==> config.mk <==
export PLATFORM = asap7
export DESIGN_NAME = temporal_sel_mux
export DESIGN_NICKNAME = d
export VERILOG_FILES = /design/src/rtl/temporal_mux_pkg.sv /design/src/rtl/tmux_decoder.sv /design/src/rtl/temporal_sel_mux.sv
export SDC_FILE = /design/constraint.sdc
export NUM_CORES = 1
export LEC_CHECK = 0
export BUFFER_PORTS_ARGS = -buffer_cell BUFx4_ASAP7_75t_R
export CORE_UTILIZATION = 63
export CORNER = TC
export DETAILED_ROUTE_END_ITERATION = 8
export PLACE_DENSITY = 0.95
export SLEW_MARGIN = 5
export SYNTH_ARGS = -nofsm -noshare
export SYNTH_HDL_FRONTEND = slang
export SYNTH_SLANG_ARGS = --single-unit
==> constraint.sdc <==
# times in ps, capacitances in fF
create_clock -name aclk -period 980 [get_ports aclk]
set_input_delay 98 -clock aclk [delete_from_list [all_inputs] [get_ports aclk]]
set_output_delay 98 -clock aclk [all_outputs]
set_load 2 [all_outputs]
==> src/rtl/temporal_mux_pkg.sv <==
// -----------------------------------------------------------------------------
// temporal_mux_pkg
//
// Purpose:
//   Shared types and width helpers for the temporal-select multiplexer.
//   - tmux_mode_e selects how a channel turns its time-coded select line into
//     a bus index.
//   - The helper functions give the widths of the phase counter, the
//     pulse-width counter and the decoded index for a given gamma-cycle
//     length.
// -----------------------------------------------------------------------------
package temporal_mux_pkg;

  typedef enum logic [1:0] {
    TMUX_RISING  = 2'd0,
    TMUX_FALLING = 2'd1,
    TMUX_PULSE   = 2'd2
  } tmux_mode_e;

  // Phase counter width: holds 0 .. gamma-1.
  function automatic int tmux_phase_w(input int gamma);
    return (gamma > 1) ? $clog2(gamma) : 1;
  endfunction

  // Pulse-width counter width: holds 0 .. gamma.
  function automatic int tmux_cnt_w(input int gamma);
    return $clog2(gamma + 1);
  endfunction

  // Decoded index width. Edge modes yield a phase number and pulse mode
  // yields count-1; both lie in 0 .. gamma-1.
  function automatic int tmux_idx_w(input int gamma);
    return tmux_phase_w(gamma);
  endfunction

endpackage

==> src/rtl/tmux_decoder.sv <==
// -----------------------------------------------------------------------------
// tmux_decoder
//
// Purpose:
//   Per-channel decoder for the temporal-select multiplexer. It observes one
//   sampled select line over a gamma cycle. It reports whether an event was
//   found and which index it encodes.
//   - TMUX_RISING  : phase of the first 0->1 transition (prev forced 0 at phase 0)
//   - TMUX_FALLING : phase of the first 1->0 transition (prev forced 1 at phase 0)
//   - TMUX_PULSE   : number of high phases minus one (saturating count)
//
//   The outputs already include the current phase's sample. The value seen
//   during the final phase therefore covers the whole gamma cycle, including
//   an event at the last phase.
//
// Ports:
//   aclk     in   clock
//   grst     in   asynchronous active-low reset
//   i_sample in   select line value for the current phase
//   i_phase  in   current gamma phase (shared counter)
//   o_found  out  an event has been decoded so far in this gamma cycle
//   o_idx    out  decoded index (meaningful only when o_found is high)
// -----------------------------------------------------------------------------
module tmux_decoder
  import temporal_mux_pkg::*;
#(
  parameter int         GAMMA_CYCLE_WIDTH = 16,
  parameter tmux_mode_e MODE              = TMUX_RISING,
  localparam int        PH_W              = tmux_phase_w(GAMMA_CYCLE_WIDTH),
  localparam int        IDX_W             = tmux_idx_w(GAMMA_CYCLE_WIDTH)
) (
  input  logic             aclk,
  input  logic             grst,
  input  logic             i_sample,
  input  logic [PH_W-1:0]  i_phase,
  output logic             o_found,
  output logic [IDX_W-1:0] o_idx
);

  // Phase 0 starts a fresh gamma cycle. Stored state from the previous cycle
  // is ignored combinationally, so no separate clear cycle is needed.
  logic w_phase0;
  assign w_phase0 = (i_phase == '0);

  if (MODE == TMUX_PULSE) begin : g_pulse

    localparam int             CNT_W   = tmux_cnt_w(GAMMA_CYCLE_WIDTH);
    localparam logic [CNT_W-1:0] CNT_MAX = CNT_W'(GAMMA_CYCLE_WIDTH);

    logic [CNT_W-1:0] r_cnt;
    logic [CNT_W-1:0] w_cnt_base;
    logic [CNT_W-1:0] w_cnt_next;

    always_comb begin
      w_cnt_base = w_phase0 ? '0 : r_cnt;
      w_cnt_next = w_cnt_base;
      if (i_sample && (w_cnt_base < CNT_MAX)) begin
        w_cnt_next = w_cnt_base + CNT_W'(1);
      end
    end

    always_ff @(posedge aclk or negedge grst) begin
      if (!grst) begin
        r_cnt <= '0;
      end else begin
        r_cnt <= w_cnt_next;
      end
    end

    // A count of zero is a miss. The index wraps in that case, but it is
    // qualified by o_found.
    assign o_found = (w_cnt_next != '0);
    assign o_idx   = IDX_W'(w_cnt_next - CNT_W'(1));

  end else begin : g_edge

    // Value "prev" takes at phase 0. With 0 a line already high counts as a
    // rising edge at phase 0. With 1 a line already low counts as a falling
    // edge at phase 0.
    localparam logic PREV_INIT = (MODE == TMUX_FALLING);

    logic             r_prev;
    logic             r_found;
    logic [IDX_W-1:0] r_idx;

    logic             w_prev;
    logic             w_found_base;
    logic [IDX_W-1:0] w_idx_base;
    logic             w_edge;
    logic             w_found_next;
    logic [IDX_W-1:0] w_idx_next;

    always_comb begin
      w_prev       = w_phase0 ? PREV_INIT : r_prev;
      w_found_base = w_phase0 ? 1'b0 : r_found;
      w_idx_base   = w_phase0 ? '0 : r_idx;
      if (MODE == TMUX_FALLING) begin
        w_edge = w_prev & ~i_sample;
      end else begin
        w_edge = ~w_prev & i_sample;
      end
      w_found_next = w_found_base | w_edge;
      w_idx_next   = w_idx_base;
      // Only the first edge of the gamma cycle is latched.
      if (!w_found_base && w_edge) begin
        w_idx_next = IDX_W'(i_phase);
      end
    end

    always_ff @(posedge aclk or negedge grst) begin
      if (!grst) begin
        r_prev  <= 1'b0;
        r_found <= 1'b0;
        r_idx   <= '0;
      end else begin
        r_prev  <= i_sample;
        r_found <= w_found_next;
        r_idx   <= w_idx_next;
      end
    end

    assign o_found = w_found_next;
    assign o_idx   = w_idx_next;

  end

endmodule

==> src/rtl/temporal_sel_mux.sv <==
// -----------------------------------------------------------------------------
// temporal_sel_mux
//
// Purpose:
//   Multi-channel temporal-select multiplexer for the race-logic datapath.
//   A shared phase counter divides time into gamma cycles of
//   GAMMA_CYCLE_WIDTH aclk cycles. Each channel decodes its time-coded select
//   line into an index (rising edge, falling edge or pulse width, per MODE).
//   At the final phase the channel picks inputs[idx]. All channels are
//   registered together with a one-cycle y_valid strobe at the start of the
//   next gamma cycle.
//
// Configuration macro:
//   TEMPORAL_SEL_MUX_HOLD_EN
//     - defined   : a channel that misses keeps its previous y value.
//     - undefined : a channel that misses outputs 0 (race-logic null value).
//     In both cases y_hit is 0 on a miss.
//
// Ports:
//   aclk         in   clock (single domain)
//   grst         in   asynchronous active-low reset
//   inputs       in   [NUM_INPUTS][BUS_WIDTH] candidate buses, shared by all
//                     channels; sampled only at the final phase
//   select_line  in   [NUM_CH] temporal select line per channel
//   y            out  [NUM_CH][BUS_WIDTH] selected bus per channel
//   y_hit        out  [NUM_CH] channel decoded an in-range index last cycle
//   y_valid      out  one-cycle strobe when y / y_hit update
//   gamma_phase  out  current phase of the gamma cycle
// -----------------------------------------------------------------------------
module temporal_sel_mux
  import temporal_mux_pkg::*;
#(
  parameter int         GAMMA_CYCLE_WIDTH = 16,
  parameter int         NUM_INPUTS        = 16,
  parameter int         BUS_WIDTH         = 8,
  parameter int         NUM_CH            = 4,
  parameter tmux_mode_e MODE              = TMUX_RISING,
  localparam int        PH_W              = tmux_phase_w(GAMMA_CYCLE_WIDTH)
) (
  input  logic                                 aclk,
  input  logic                                 grst,
  input  logic [NUM_INPUTS-1:0][BUS_WIDTH-1:0] inputs,
  input  logic [NUM_CH-1:0]                    select_line,
  output logic [NUM_CH-1:0][BUS_WIDTH-1:0]     y,
  output logic [NUM_CH-1:0]                    y_hit,
  output logic                                 y_valid,
  output logic [PH_W-1:0]                      gamma_phase
);

  localparam int              IDX_W      = tmux_idx_w(GAMMA_CYCLE_WIDTH);
  localparam logic [PH_W-1:0] PHASE_LAST = PH_W'(GAMMA_CYCLE_WIDTH - 1);

  logic [PH_W-1:0]                  r_phase;
  logic                             w_last;

  logic [NUM_CH-1:0]                w_found;
  logic [NUM_CH-1:0][IDX_W-1:0]     w_idx;
  logic [NUM_CH-1:0]                w_hit;
  logic [NUM_CH-1:0][BUS_WIDTH-1:0] w_sel;

  logic [NUM_CH-1:0][BUS_WIDTH-1:0] r_y;
  logic [NUM_CH-1:0]                r_hit;
  logic                             r_valid;

  // ---- Stage 0: shared phase counter ---------------------------------------
  always_ff @(posedge aclk or negedge grst) begin
    if (!grst) begin
      r_phase <= '0;
    end else if (r_phase == PHASE_LAST) begin
      r_phase <= '0;
    end else begin
      r_phase <= r_phase + PH_W'(1);
    end
  end

  assign w_last = (r_phase == PHASE_LAST);

  // ---- Stage 1: per-channel decode -----------------------------------------
  for (genvar c = 0; c < NUM_CH; c++) begin : g_ch
    tmux_decoder #(
      .GAMMA_CYCLE_WIDTH (GAMMA_CYCLE_WIDTH),
      .MODE              (MODE)
    ) u_dec (
      .aclk     (aclk),
      .grst     (grst),
      .i_sample (select_line[c]),
      .i_phase  (r_phase),
      .o_found  (w_found[c]),
      .o_idx    (w_idx[c])
    );
  end

  // Range check and bus selection. The select is a compare-and-pick loop
  // rather than a direct array index. The decoded index may be wider than
  // (or exceed) the bus table when NUM_INPUTS < GAMMA_CYCLE_WIDTH.
  always_comb begin
    w_hit = '0;
    w_sel = '0;
    for (int c = 0; c < NUM_CH; c++) begin
      w_hit[c] = w_found[c] && (int'(w_idx[c]) < NUM_INPUTS);
      for (int i = 0; i < NUM_INPUTS; i++) begin
        if (int'(w_idx[c]) == i) begin
          w_sel[c] = inputs[i];
        end
      end
    end
  end

  // ---- Stage 2: output registers, loaded on the edge ending the last phase -
  always_ff @(posedge aclk or negedge grst) begin
    if (!grst) begin
      r_y     <= '0;
      r_hit   <= '0;
      r_valid <= 1'b0;
    end else begin
      r_valid <= w_last;
      if (w_last) begin
        for (int c = 0; c < NUM_CH; c++) begin
          r_hit[c] <= w_hit[c];
          if (w_hit[c]) begin
            r_y[c] <= w_sel[c];
          end else begin
`ifdef TEMPORAL_SEL_MUX_HOLD_EN
            r_y[c] <= r_y[c];
`else
            r_y[c] <= '0;
`endif
          end
        end
      end
    end
  end

  assign y           = r_y;
  assign y_hit       = r_hit;
  assign y_valid     = r_valid;
  assign gamma_phase = r_phase;

endmodule
==> flow_summary.json, run 1 <==
{
  "route.detailed.wl_per_inst_um": 3.54,
  "netlist_top_cells_count": "OA21x2_ASAP7_75t_R, AO221x1_ASAP7_75t_R, AO32x1_ASAP7_75t_R",
  "internal-power_uw": 158,
  "finalPower_uw": 251,
  "setup_repair_after_global_routing_missed_its_margin": "false",
  "floorplan.die_area_um2": 255,
  "detail_route.first_pass.iterations": 5,
  "post_synthesis_async_set_or_reset_flop_share_pct": 100,
  "portBuffers": 174,
  "grt_max_degree": 66,
  "maxClockFrequency_ghz": 1.77,
  "yosys-top-cells-area": "DFFASRHQNx1_ASAP7_75t_R, AO221x1_ASAP7_75t_R, OA21x2_ASAP7_75t_R",
  "timing.clock.skew_ps": 5.94,
  "wl_um": 4660,
  "finalCritPeriodShare_pct": 57.5,
  "p_seq_share_pct": 32.9,
  "ys.flop_type": "DFFASRHQNx1_ASAP7_75t_R",
  "track_usage_pct": 20.9,
  "critical_path.cell_chain": "AND4x2 -> OR3x1 -> AND2x2 -> INVx2 -> NAND2x1 -> OR3x1 -> OA222x2 -> OR3x1 -> AO21x1",
  "cts-resized-gates": 0,
  "tightest_slew_ps": 179,
  "cts_hold_repair.buffers": 0,
  "setup_tns_ps": 0,
  "power_frac_clock_pct": 24.5,
  "route.vias.total": 14100,
  "drt_iter0_markers": 713,
  "max-slew-margin-rel_pct": 44.2,
  "synth.yosys.seq_area_share_pct": 20.1,
  "status": "complete, no violations",
  "total_of_flip_flops_plus_latches_after_synthesis": 65,
  "critical_path.max_fanout": 44,
  "first_global_vias": 11800,
  "placed_wire_length_estimate_after_detailed_placement_um": 3620,
  "min-delay-path-class": "in -> reg",
  "maxCapViolations": 0,
  "clkSlewWorstSetupHoldPaths_ps": 29,
  "cts-buffers-inserted": 9,
  "gpl.final_weighted_congestion": 0.717,
  "n_antenna_cell": 0,
  "clkLatencyLatePin_ps": 69,
  "fp.dieW_um": 16.0,
  "cts_tree": "built",
  "core.rowCount": 51,
  "route.m3.wl_um": 2010,
  "htree_levels": 3,
  "start_util_pct": 64.0,
  "pin_count": 175,
  "timing.critical_path.slowest_stage_cell": "AND4x2_ASAP7_75t_R",
  "required_ps": 1030,
  "core_um2": 192,
  "crit_path_max_incr_delay_ps": 125,
  "synthDistinctLibCells": 45,
  "layout.nets": 1344,
  "power.ir.vdd_worst_mv": 0.774,
  "layout-drive-gt1-share_pct": 40.2,
  "synthDominantCellAreaShare_pct": 20.1,
  "yosys.area.top_type": "DFFASRHQNx1_ASAP7_75t_R",
  "m4_wirelength_um": 1110,
  "timing.critical_path.mode_cell": "OR3x1_ASAP7_75t_R",
  "areaGrowthSynthToFinish_pct": 17.6,
  "p_sw_uw": 92.9,
  "power_density_over_the_cells_mw_per_mm2": 1740,
  "timing_worst_setup_path_type": "reg -> reg",
  "congestion_overflow_gr": 0,
  "r2r_slack_ps": 416,
  "post_synth_instance_area_um2": 123,
  "syn_avg_cell_area_um2": 0.122,
  "via_per_inst": 10.7,
  "layout_min_cycle_time_ps": 564,
  "die_height_um": 16.0,
  "route.detailed.drc": 0,
  "netSwitchingFraction_pct": 37.0,
  "worst_ep_arrival_time_ps": 614,
  "grt_first_pass_wirelength_um": 6710,
  "cts_sinks": 65,
  "final-hold-violation-count": 0,
  "setup_fix_buffers_added_after_clock_tree_synthesis": 0,
  "cts_root_buf": "BUFx4_ASAP7_75t_R",
  "length_of_routed_wiring_on_m2_um": 1060,
  "ys.warnings.count": 1,
  "postSynthCellCount": 1009,
  "postRouteAntennaNets": 0,
  "most_repeated_cell_in_the_gate_level_netlist_after_synthesis": "OA21x2_ASAP7_75t_R",
  "cellLeakagePower_nw": 133,
  "setup_violations": 0,
  "max-clock-path-buffers": 2,
  "maxSlewViolCount": 0,
  "hold-worst-slack_ps": 36.9,
  "cp-start-kind": "flop",
  "critical_path.endpoint_type": "flop",
  "share_comb_of_total_power_pct": 42.6
}
==> area by class of cell <==
cell class / instances / area, µm²
Multi-Input combinational cell: 821 / 90.8
Inverter: 73 / 3.32
Timing Repair Buffer: 175 / 17.8
Sequential cell: 65 / 24.6
Tap cell: 102 / 2.97
Fill cell: 1042 / 47.5
Clock inverter: 6 / 0.802
Tie cell: 65 / 2.84
Clock buffer: 10 / 1.12
==> critical path, delay by kind of cell, from the launching register on <==
family / cells / cell delay, ps
compound gates: 2 / 60
flops: 1 / 105
simple gates: 6 / 321
buf+inv: 1 / 46
==> cell usage in the layout, fill, tap and decap left out, types with 10 or more instances in the layout <==
master / instances
AO22x1_ASAP7_75t_R: 25
AND4x1_ASAP7_75t_R: 13
OA22x2_ASAP7_75t_R: 12
OR2x2_ASAP7_75t_R: 14
BUFx4_ASAP7_75t_R: 183
INVx1_ASAP7_75t_R: 65
OAI21x1_ASAP7_75t_R: 17
AND2x2_ASAP7_75t_R: 64
AND3x1_ASAP7_75t_R: 68
OR4x1_ASAP7_75t_R: 29
AO32x1_ASAP7_75t_R: 70
OA21x2_ASAP7_75t_R: 109
TIEHIx1_ASAP7_75t_R: 65
OA211x2_ASAP7_75t_R: 52
AO221x1_ASAP7_75t_R: 103
AO21x1_ASAP7_75t_R: 58
OR3x1_ASAP7_75t_R: 60
AOI211x1_ASAP7_75t_R: 10
DFFASRHQNx1_ASAP7_75t_R: 65
NAND2x1_ASAP7_75t_R: 52
==> metrics by stage <==
step | cells | area [µm²] | utilization (%) | worst slack, ps
after floorplan | 1073 | 126 | - | 548
after global placement | 1301 | 142 | 74.3 | 452
after detailed placement | 1301 | 142 | 74.3 | 440
after CTS | 1317 | 144 | 75.3 | 433
after global routing | 1317 | 144 | 75.3 | 406
final | 1317 | 144 | 75.3 | 416
==> logic make-up after synthesis <==
kind of cell,count (synthesis),share of synthesized area [%]
DFF,65,20.1
AOI/OAI and AO/OA,499,49.9
buffers and inverters,122,5.94
xor gates and xnor gates,2,0.261
and+or+nand+nor,320,23.8
other,1,0.0356
==> registers in the layout (all words and copies together), names as in the netlist <==
name	flops
y	32
g_ch.u_dec.g_edge.r_idx	16
g_ch.u_dec.g_edge.r_found	4
g_ch.u_dec.g_edge.r_prev	4
gamma_phase	4
y_hit	4
y_valid	1
==> path summary, 6_finish.rpt <==
path,from,endpoint,cells past startpoint
max,gamma_phase[2],y[13],9
min,select_line[1],g_ch[1].u_dec.g_edge.r_prev,1
max reg2reg,gamma_phase[2],y[13],9
min reg2reg,y[2],y[2],2
max in group asynchronous,grst,g_ch[1].u_dec.g_edge.r_idx[1],1
min in group asynchronous,grst,y_valid,1
==> per-layer routing <==
layer | vias up | share of wire (%) | GRT usage [%]
M1 | 4502 | - | -
M6 | 0 | 0.71 | 0
M4 | 549 | 24 | 11.3
M5 | 43 | 9.5 | 9.70
M2 | 6688 | 23 | 42.4
M7 | - | 0 | 0
M3 | 2300 | 43 | 39.6
==> power by group through the flow <==
| stage | combinational, mW | clock, mW | sequential [mW] |
|---|---|---|---|
| after floorplan | 0.0526 | 0 | 0.0836 |
| after global placement | 0.104 | 0 | 0.0841 |
| after detailed placement | 0.105 | 0 | 0.0844 |
| after CTS | 0.105 | 0.0606 | 0.0825 |
| after global routing | 0.109 | 0.0630 | 0.0831 |
| final | 0.107 | 0.0615 | 0.0825 |
No activity file was read; power rests on OpenSTA's default activity.
==> run 2: changes to the inputs <==
CORE_UTILIZATION = 58   (was 63)
PLACE_DENSITY = 0.91   (was 0.95)
clock period = 529 ps   (was 980 ps; I/O delays follow)
==> flow_summary.json, run 2 (synthesis results as in run 1) <==
{
  "htree_levels": 3,
  "final-hold-violation-count": 0,
  "route.m3.wl_um": 2030,
  "route.detailed.wl_per_inst_um": 3.50,
  "wl_um": 4660,
  "clkSlewWorstSetupHoldPaths_ps": 25,
  "power.ir.vdd_worst_mv": 1.43,
  "layout.cells.most_common": "BUFx4_ASAP7_75t_R",
  "maxCapViolations": 0,
  "route.detailed.drc": 0,
  "layout_min_cycle_time_ps": 482,
  "finalPower_uw": 461,
  "cellLeakagePower_nw": 135,
  "max-clock-path-buffers": 2,
  "core_um2": 207,
  "tightest_slew_ps": 170,
  "top_layer_used": "M7",
  "postRouteAntennaNets": 0,
  "floorplan.die_area_um2": 274,
  "setup_violations": 0,
  "r2r_slack_ps": 47,
  "power_density_over_the_cells_mw_per_mm2": 3180,
  "length_of_routed_wiring_on_m2_um": 1150,
  "portBuffers": 174,
  "finalCritPeriodShare_pct": 91.2,
  "grt_first_pass_wirelength_um": 6700,
  "critical_path.max_fanout": 15,
  "setup_fix_buffers_added_after_clock_tree_synthesis": 0,
  "cts_tree": "built",
  "maxSlewViolCount": 0,
  "setup_repair_after_global_routing_missed_its_margin": "false",
  "maxClockFrequency_ghz": 2.07,
  "internal-power_uw": 297,
  "cp-start-kind": "flop",
  "status": "complete, no violations",
  "critical_path.endpoint_type": "flop",
  "critical_path.reg2reg.endpoint": "y[0]",
  "worst_path_setup_slack_after_routing_ps": 46.7,
  "worst_ep_arrival_time_ps": 543,
  "via_per_inst": 10.4,
  "largest_reg_flops": 32,
  "max-slew-margin-rel_pct": 46.9,
  "grt_max_degree": 66,
  "timing.clock.skew_ps": 5.26,
  "power_frac_clock_pct": 24.1,
  "die_height_um": 16.6,
  "layout-drive-gt1-share_pct": 40.7,
  "start_util_pct": 59.3,
  "timing_worst_setup_path_type": "reg -> reg",
  "m4_wirelength_um": 1070,
  "layout.core_utilization_pct": 70.2,
  "cts_root_buf": "BUFx4_ASAP7_75t_R",
  "worst-r2r-cell-count": 8,
  "placed_wire_length_estimate_after_detailed_placement_um": 3640,
  "n_antenna_cell": 0,
  "p_sw_uw": 164,
  "track_usage_pct": 19.4,
  "p_seq_share_pct": 33.0,
  "netSwitchingFraction_pct": 35.5,
  "fp.dieW_um": 16.6,
  "first_global_vias": 11600,
  "areaGrowthSynthToFinish_pct": 18.3,
  "detail_route.first_pass.iterations": 6,
  "drt_iter0_markers": 759,
  "required_ps": 590,
  "setup_tns_ps": 0,
  "clkLatencyLatePin_ps": 67,
  "cts-buffers-inserted": 9,
  "congestion_overflow_gr": 0,
  "layout_common_cells": "BUFx4_ASAP7_75t_R, OA21x2_ASAP7_75t_R, AO221x1_ASAP7_75t_R",
  "dp_worst_setup_slack_ps": 63.0,
  "worst_reg2reg_path_startpoint": "g_ch[0].u_dec.g_edge.r_prev",
  "gpl.final_weighted_congestion": 0.706,
  "share_comb_of_total_power_pct": 42.8,
  "core.rowCount": 53,
  "route.vias.total": 13900,
  "min-delay-path-class": "in -> async",
  "cts_sinks": 65,
  "pin_count": 175,
  "layout.nets": 1356
}
## run 2: cell types whose count changed in the layout (fill, tap and decap cells not counted), sizes merged
cell	delta
CKINVDC	-1
BUF	+13
## run 2: repair_timing
| action | CTS | global route |
|---|---|---|
| hold buffers | 4 | 0 |
| endpoints found under the hold margin | 4 | 0 |
| resized for setup | 0 | 0 |
## run 2: power groups by stage
stage / registers, mW / logic [mW] / clock network [mW]
finish: 0.152 / 0.198 / 0.111
global route: 0.154 / 0.202 / 0.115
CTS: 0.153 / 0.194 / 0.111
detailed placement: 0.156 / 0.193 / 0
global placement: 0.156 / 0.192 / 0
floorplan: 0.155 / 0.0974 / 0
## run 2: worst max path at each step
| stage | startpoint | end | slack [ps] | cells after the start |
|---|---|---|---|---|
| global route | gamma_phase[2] | y[14] | 38 | 9 |
| detailed placement | select_line[0] | y[0] | 63 | 9 |
| floorplan | gamma_phase[0] | y[10] | 128 | 11 |
| CTS | g_ch[0].u_dec.g_edge.r_prev | y[0] | 61 | 8 |
| finish | g_ch[0].u_dec.g_edge.r_prev | y[0] | 47 | 8 |
| global placement | select_line[0] | y[0] | 70 | 9 |
## run 2: area by class of cell
cell class / instances / area, µm²
clock inverter: 5 / 0.452
sequential: 65 / 24.6
timing repair buffer: 187 / 18.8
clock buffer: 11 / 1.30
inverter: 73 / 3.32
tap: 106 / 3.09
multi-input combinational: 821 / 90.8
fill: 1148 / 61.8
tie: 65 / 2.84
## run 2: stage by stage
step	hold slack, ps	std cells	area [µm²]
after floorplan	31.7	1073	126
after global placement	67.6	1313	143
after detailed placement	67.8	1313	143
after CTS	10.7	1333	145
after global routing	8.98	1333	145
final	10.4	1333	145
## run 2: metal layers
layer / vias to the layer above / track usage [%]
M3: 2161 / 37.5
M1: 4526 / -
M7: - / 0.123
M2: 6669 / 41.1
M6: 4 / 0.431
M5: 23 / 7.37
M4: 507 / 9.17
## run 2: critical path, stage by stage (launching register included)
cell	delay [ps]
DFFASRHQNx1_ASAP7_75t_R	76
AND3x1_ASAP7_75t_R	68
NAND2x1_ASAP7_75t_R	51
OA211x2_ASAP7_75t_R	80
OA211x2_ASAP7_75t_R	53
AO221x1_ASAP7_75t_R	35
OA21x2_ASAP7_75t_R	26
OR5x1_ASAP7_75t_R	47
AO32x1_ASAP7_75t_R	34
==> run 3: changes to the inputs <==
CORE_ASPECT_RATIO = 2   (was default)
==> flow_summary.json, run 3 (synthesis results as in run 1) <==
{
  "critical_path.max_fanout": 24,
  "critical_path.endpoint_type": "flop",
  "grt_first_pass_wirelength_um": 7000,
  "cts_tree": "built",
  "htree_levels": 3,
  "core_um2": 208,
  "die_height_um": 22.6,
  "timing.clock.skew_ps": 4.19,
  "layout-drive-gt1-share_pct": 40.7,
  "min-delay-path-class": "in -> async",
  "setup_repair_after_global_routing_missed_its_margin": "false",
  "critPathLaunch": "gamma_phase[3]",
  "max-clock-path-buffers": 2,
  "tightest_slew_ps": 188,
  "status": "complete, no violations",
  "cts-resized-gates": 0,
  "clkLatencyLatePin_ps": 69,
  "route.detailed.drc": 0,
  "route.vias.total": 14000,
  "cts_root_buf": "BUFx4_ASAP7_75t_R",
  "layout_common_cells": "BUFx4_ASAP7_75t_R, OA21x2_ASAP7_75t_R, AO221x1_ASAP7_75t_R",
  "layout_min_cycle_time_ps": 471,
  "start_util_pct": 59.1,
  "timing.critical_path.slowest_stage_cell": "AND4x2_ASAP7_75t_R",
  "maxClockFrequency_ghz": 2.12,
  "required_ps": 581,
  "cts-buffers-inserted": 9,
  "track_usage_pct": 21.1,
  "finalCritPeriodShare_pct": 89.1,
  "setup_violations": 0,
  "placed_wire_length_estimate_after_detailed_placement_um": 4050,
  "clkSlewWorstSetupHoldPaths_ps": 22,
  "critical_path.cell_chain": "AND4x2 -> OR3x1 -> AND2x2 -> INVx2 -> NAND2x1 -> OR3x1 -> OA211x2 -> AO221x1 -> AO21x1",
  "dpl_cell_area_um2": 145,
  "cts_sinks": 65,
  "layout.nets": 1355,
  "instances_no_fill": 1376,
  "areaGrowthSynthToFinish_pct": 19.4,
  "layout.cells.most_common": "BUFx4_ASAP7_75t_R",
  "floorplan.die_area_um2": 277,
  "first_global_vias": 12200,
  "portBuffers": 174,
  "gpl.final_weighted_congestion": 0.725,
  "timing.critical_path.mode_cell": "OR3x1_ASAP7_75t_R",
  "wl_um": 5020,
  "postRouteAntennaNets": 0,
  "drt_iter0_markers": 716,
  "placed_cell_count": 1356,
  "finalInstanceArea_um2": 147,
  "grt_max_degree": 66,
  "via_per_inst": 10.2,
  "worst_reg2reg_path_startpoint": "gamma_phase[3]",
  "cellLeakagePower_nw": 135,
  "setup_tns_ps": 0,
  "n_antenna_cell": 0,
  "crit_path_max_incr_delay_ps": 79,
  "timing_worst_setup_path_type": "reg -> reg",
  "worst_ep_arrival_time_ps": 523,
  "r2r_slack_ps": 58,
  "setup_fix_buffers_added_after_clock_tree_synthesis": 0,
  "power_density_over_the_cells_mw_per_mm2": 3210,
  "fp.dieW_um": 12.3,
  "detail_route.first_pass.iterations": 5,
  "maxSlewViolCount": 0,
  "layout.core_utilization_pct": 70.6,
  "pin_count": 175,
  "power.ir.vdd_worst_mv": 2.27,
  "congestion_overflow_gr": 0,
  "final-hold-violation-count": 0,
  "max-slew-margin-rel_pct": 41.1,
  "maxCapViolations": 0,
  "cp-start-kind": "flop",
  "route.detailed.wl_per_inst_um": 3.65,
  "core.rowCount": 75,
  "largest_reg_flops": 32
}
[run 3: changes by cell type in the layout (fill, tap and decap cells not counted), sizes merged]
cell	previous run	this run
BUF	198	199
INV	78	76
[run 3: metrics by stage]
step	hold WS (ps)	power [mW]	setup WS, ps
floorplan	31.7	0.252	128
global placement	67.4	0.352	74.3
detailed placement	67.7	0.353	69.1
CTS	7.92	0.466	69.9
global route	4.56	0.480	50.9
finish	7.39	0.471	57.9
[run 3: timing repair]
| action | 4_1_cts | 5_1_grt |
|---|---|---|
| setup endpoints to repair | 0 | 0 |
| hold endpoints to repair | 4 | 0 |
| hold buffers | 4 | 0 |
[run 3: layout make-up]
class | instances | area [µm²]
Multi-Input combinational cell | 821 | 90.8
Fill cell | 1175 | 61.1
Sequential cell | 65 | 24.6
Timing Repair Buffer | 186 | 18.8
Tap cell | 150 | 4.37
Inverter | 73 | 3.32
Tie cell | 65 | 2.84
Clock buffer | 13 | 1.57
Clock inverter | 3 | 0.248
[run 3: critical path, delay by kind of cell (launching register included)]
kind / cells / cell delay, ps
compound gates: 3 / 81
buf+inv: 1 / 48
flops: 1 / 62
simple gates: 5 / 253
[run 3: worst paths after layout]
kind | end | cells after the start
setup reg to reg | y[14] | 9
setup / recovery | y[14] | 9
hold / removal | g_ch[3].u_dec.g_edge.r_idx[0] | 1
max in group asynchronous | y[14] | 1
min in group aclk | g_ch[1].u_dec.g_edge.r_prev | 2
hold reg to reg | y[22] | 2
[run 3: report_power, final]
part / total (mW) / switching (mW) / internal [mW]
Sequential: 0.153 / 0.00977 / 0.143
Combinational: 0.202 / 0.0965 / 0.105
Clock: 0.117 / 0.0599 / 0.0568
Total: 0.471 / 0.166 / 0.305
[run 3: layer usage]
layer,global-route usage (%),wire [µm]
M7,3.54,101
M6,0.300,16
M5,21.2,895
M4,5.92,789
M3,40.6,2180
M2,34.3,1040
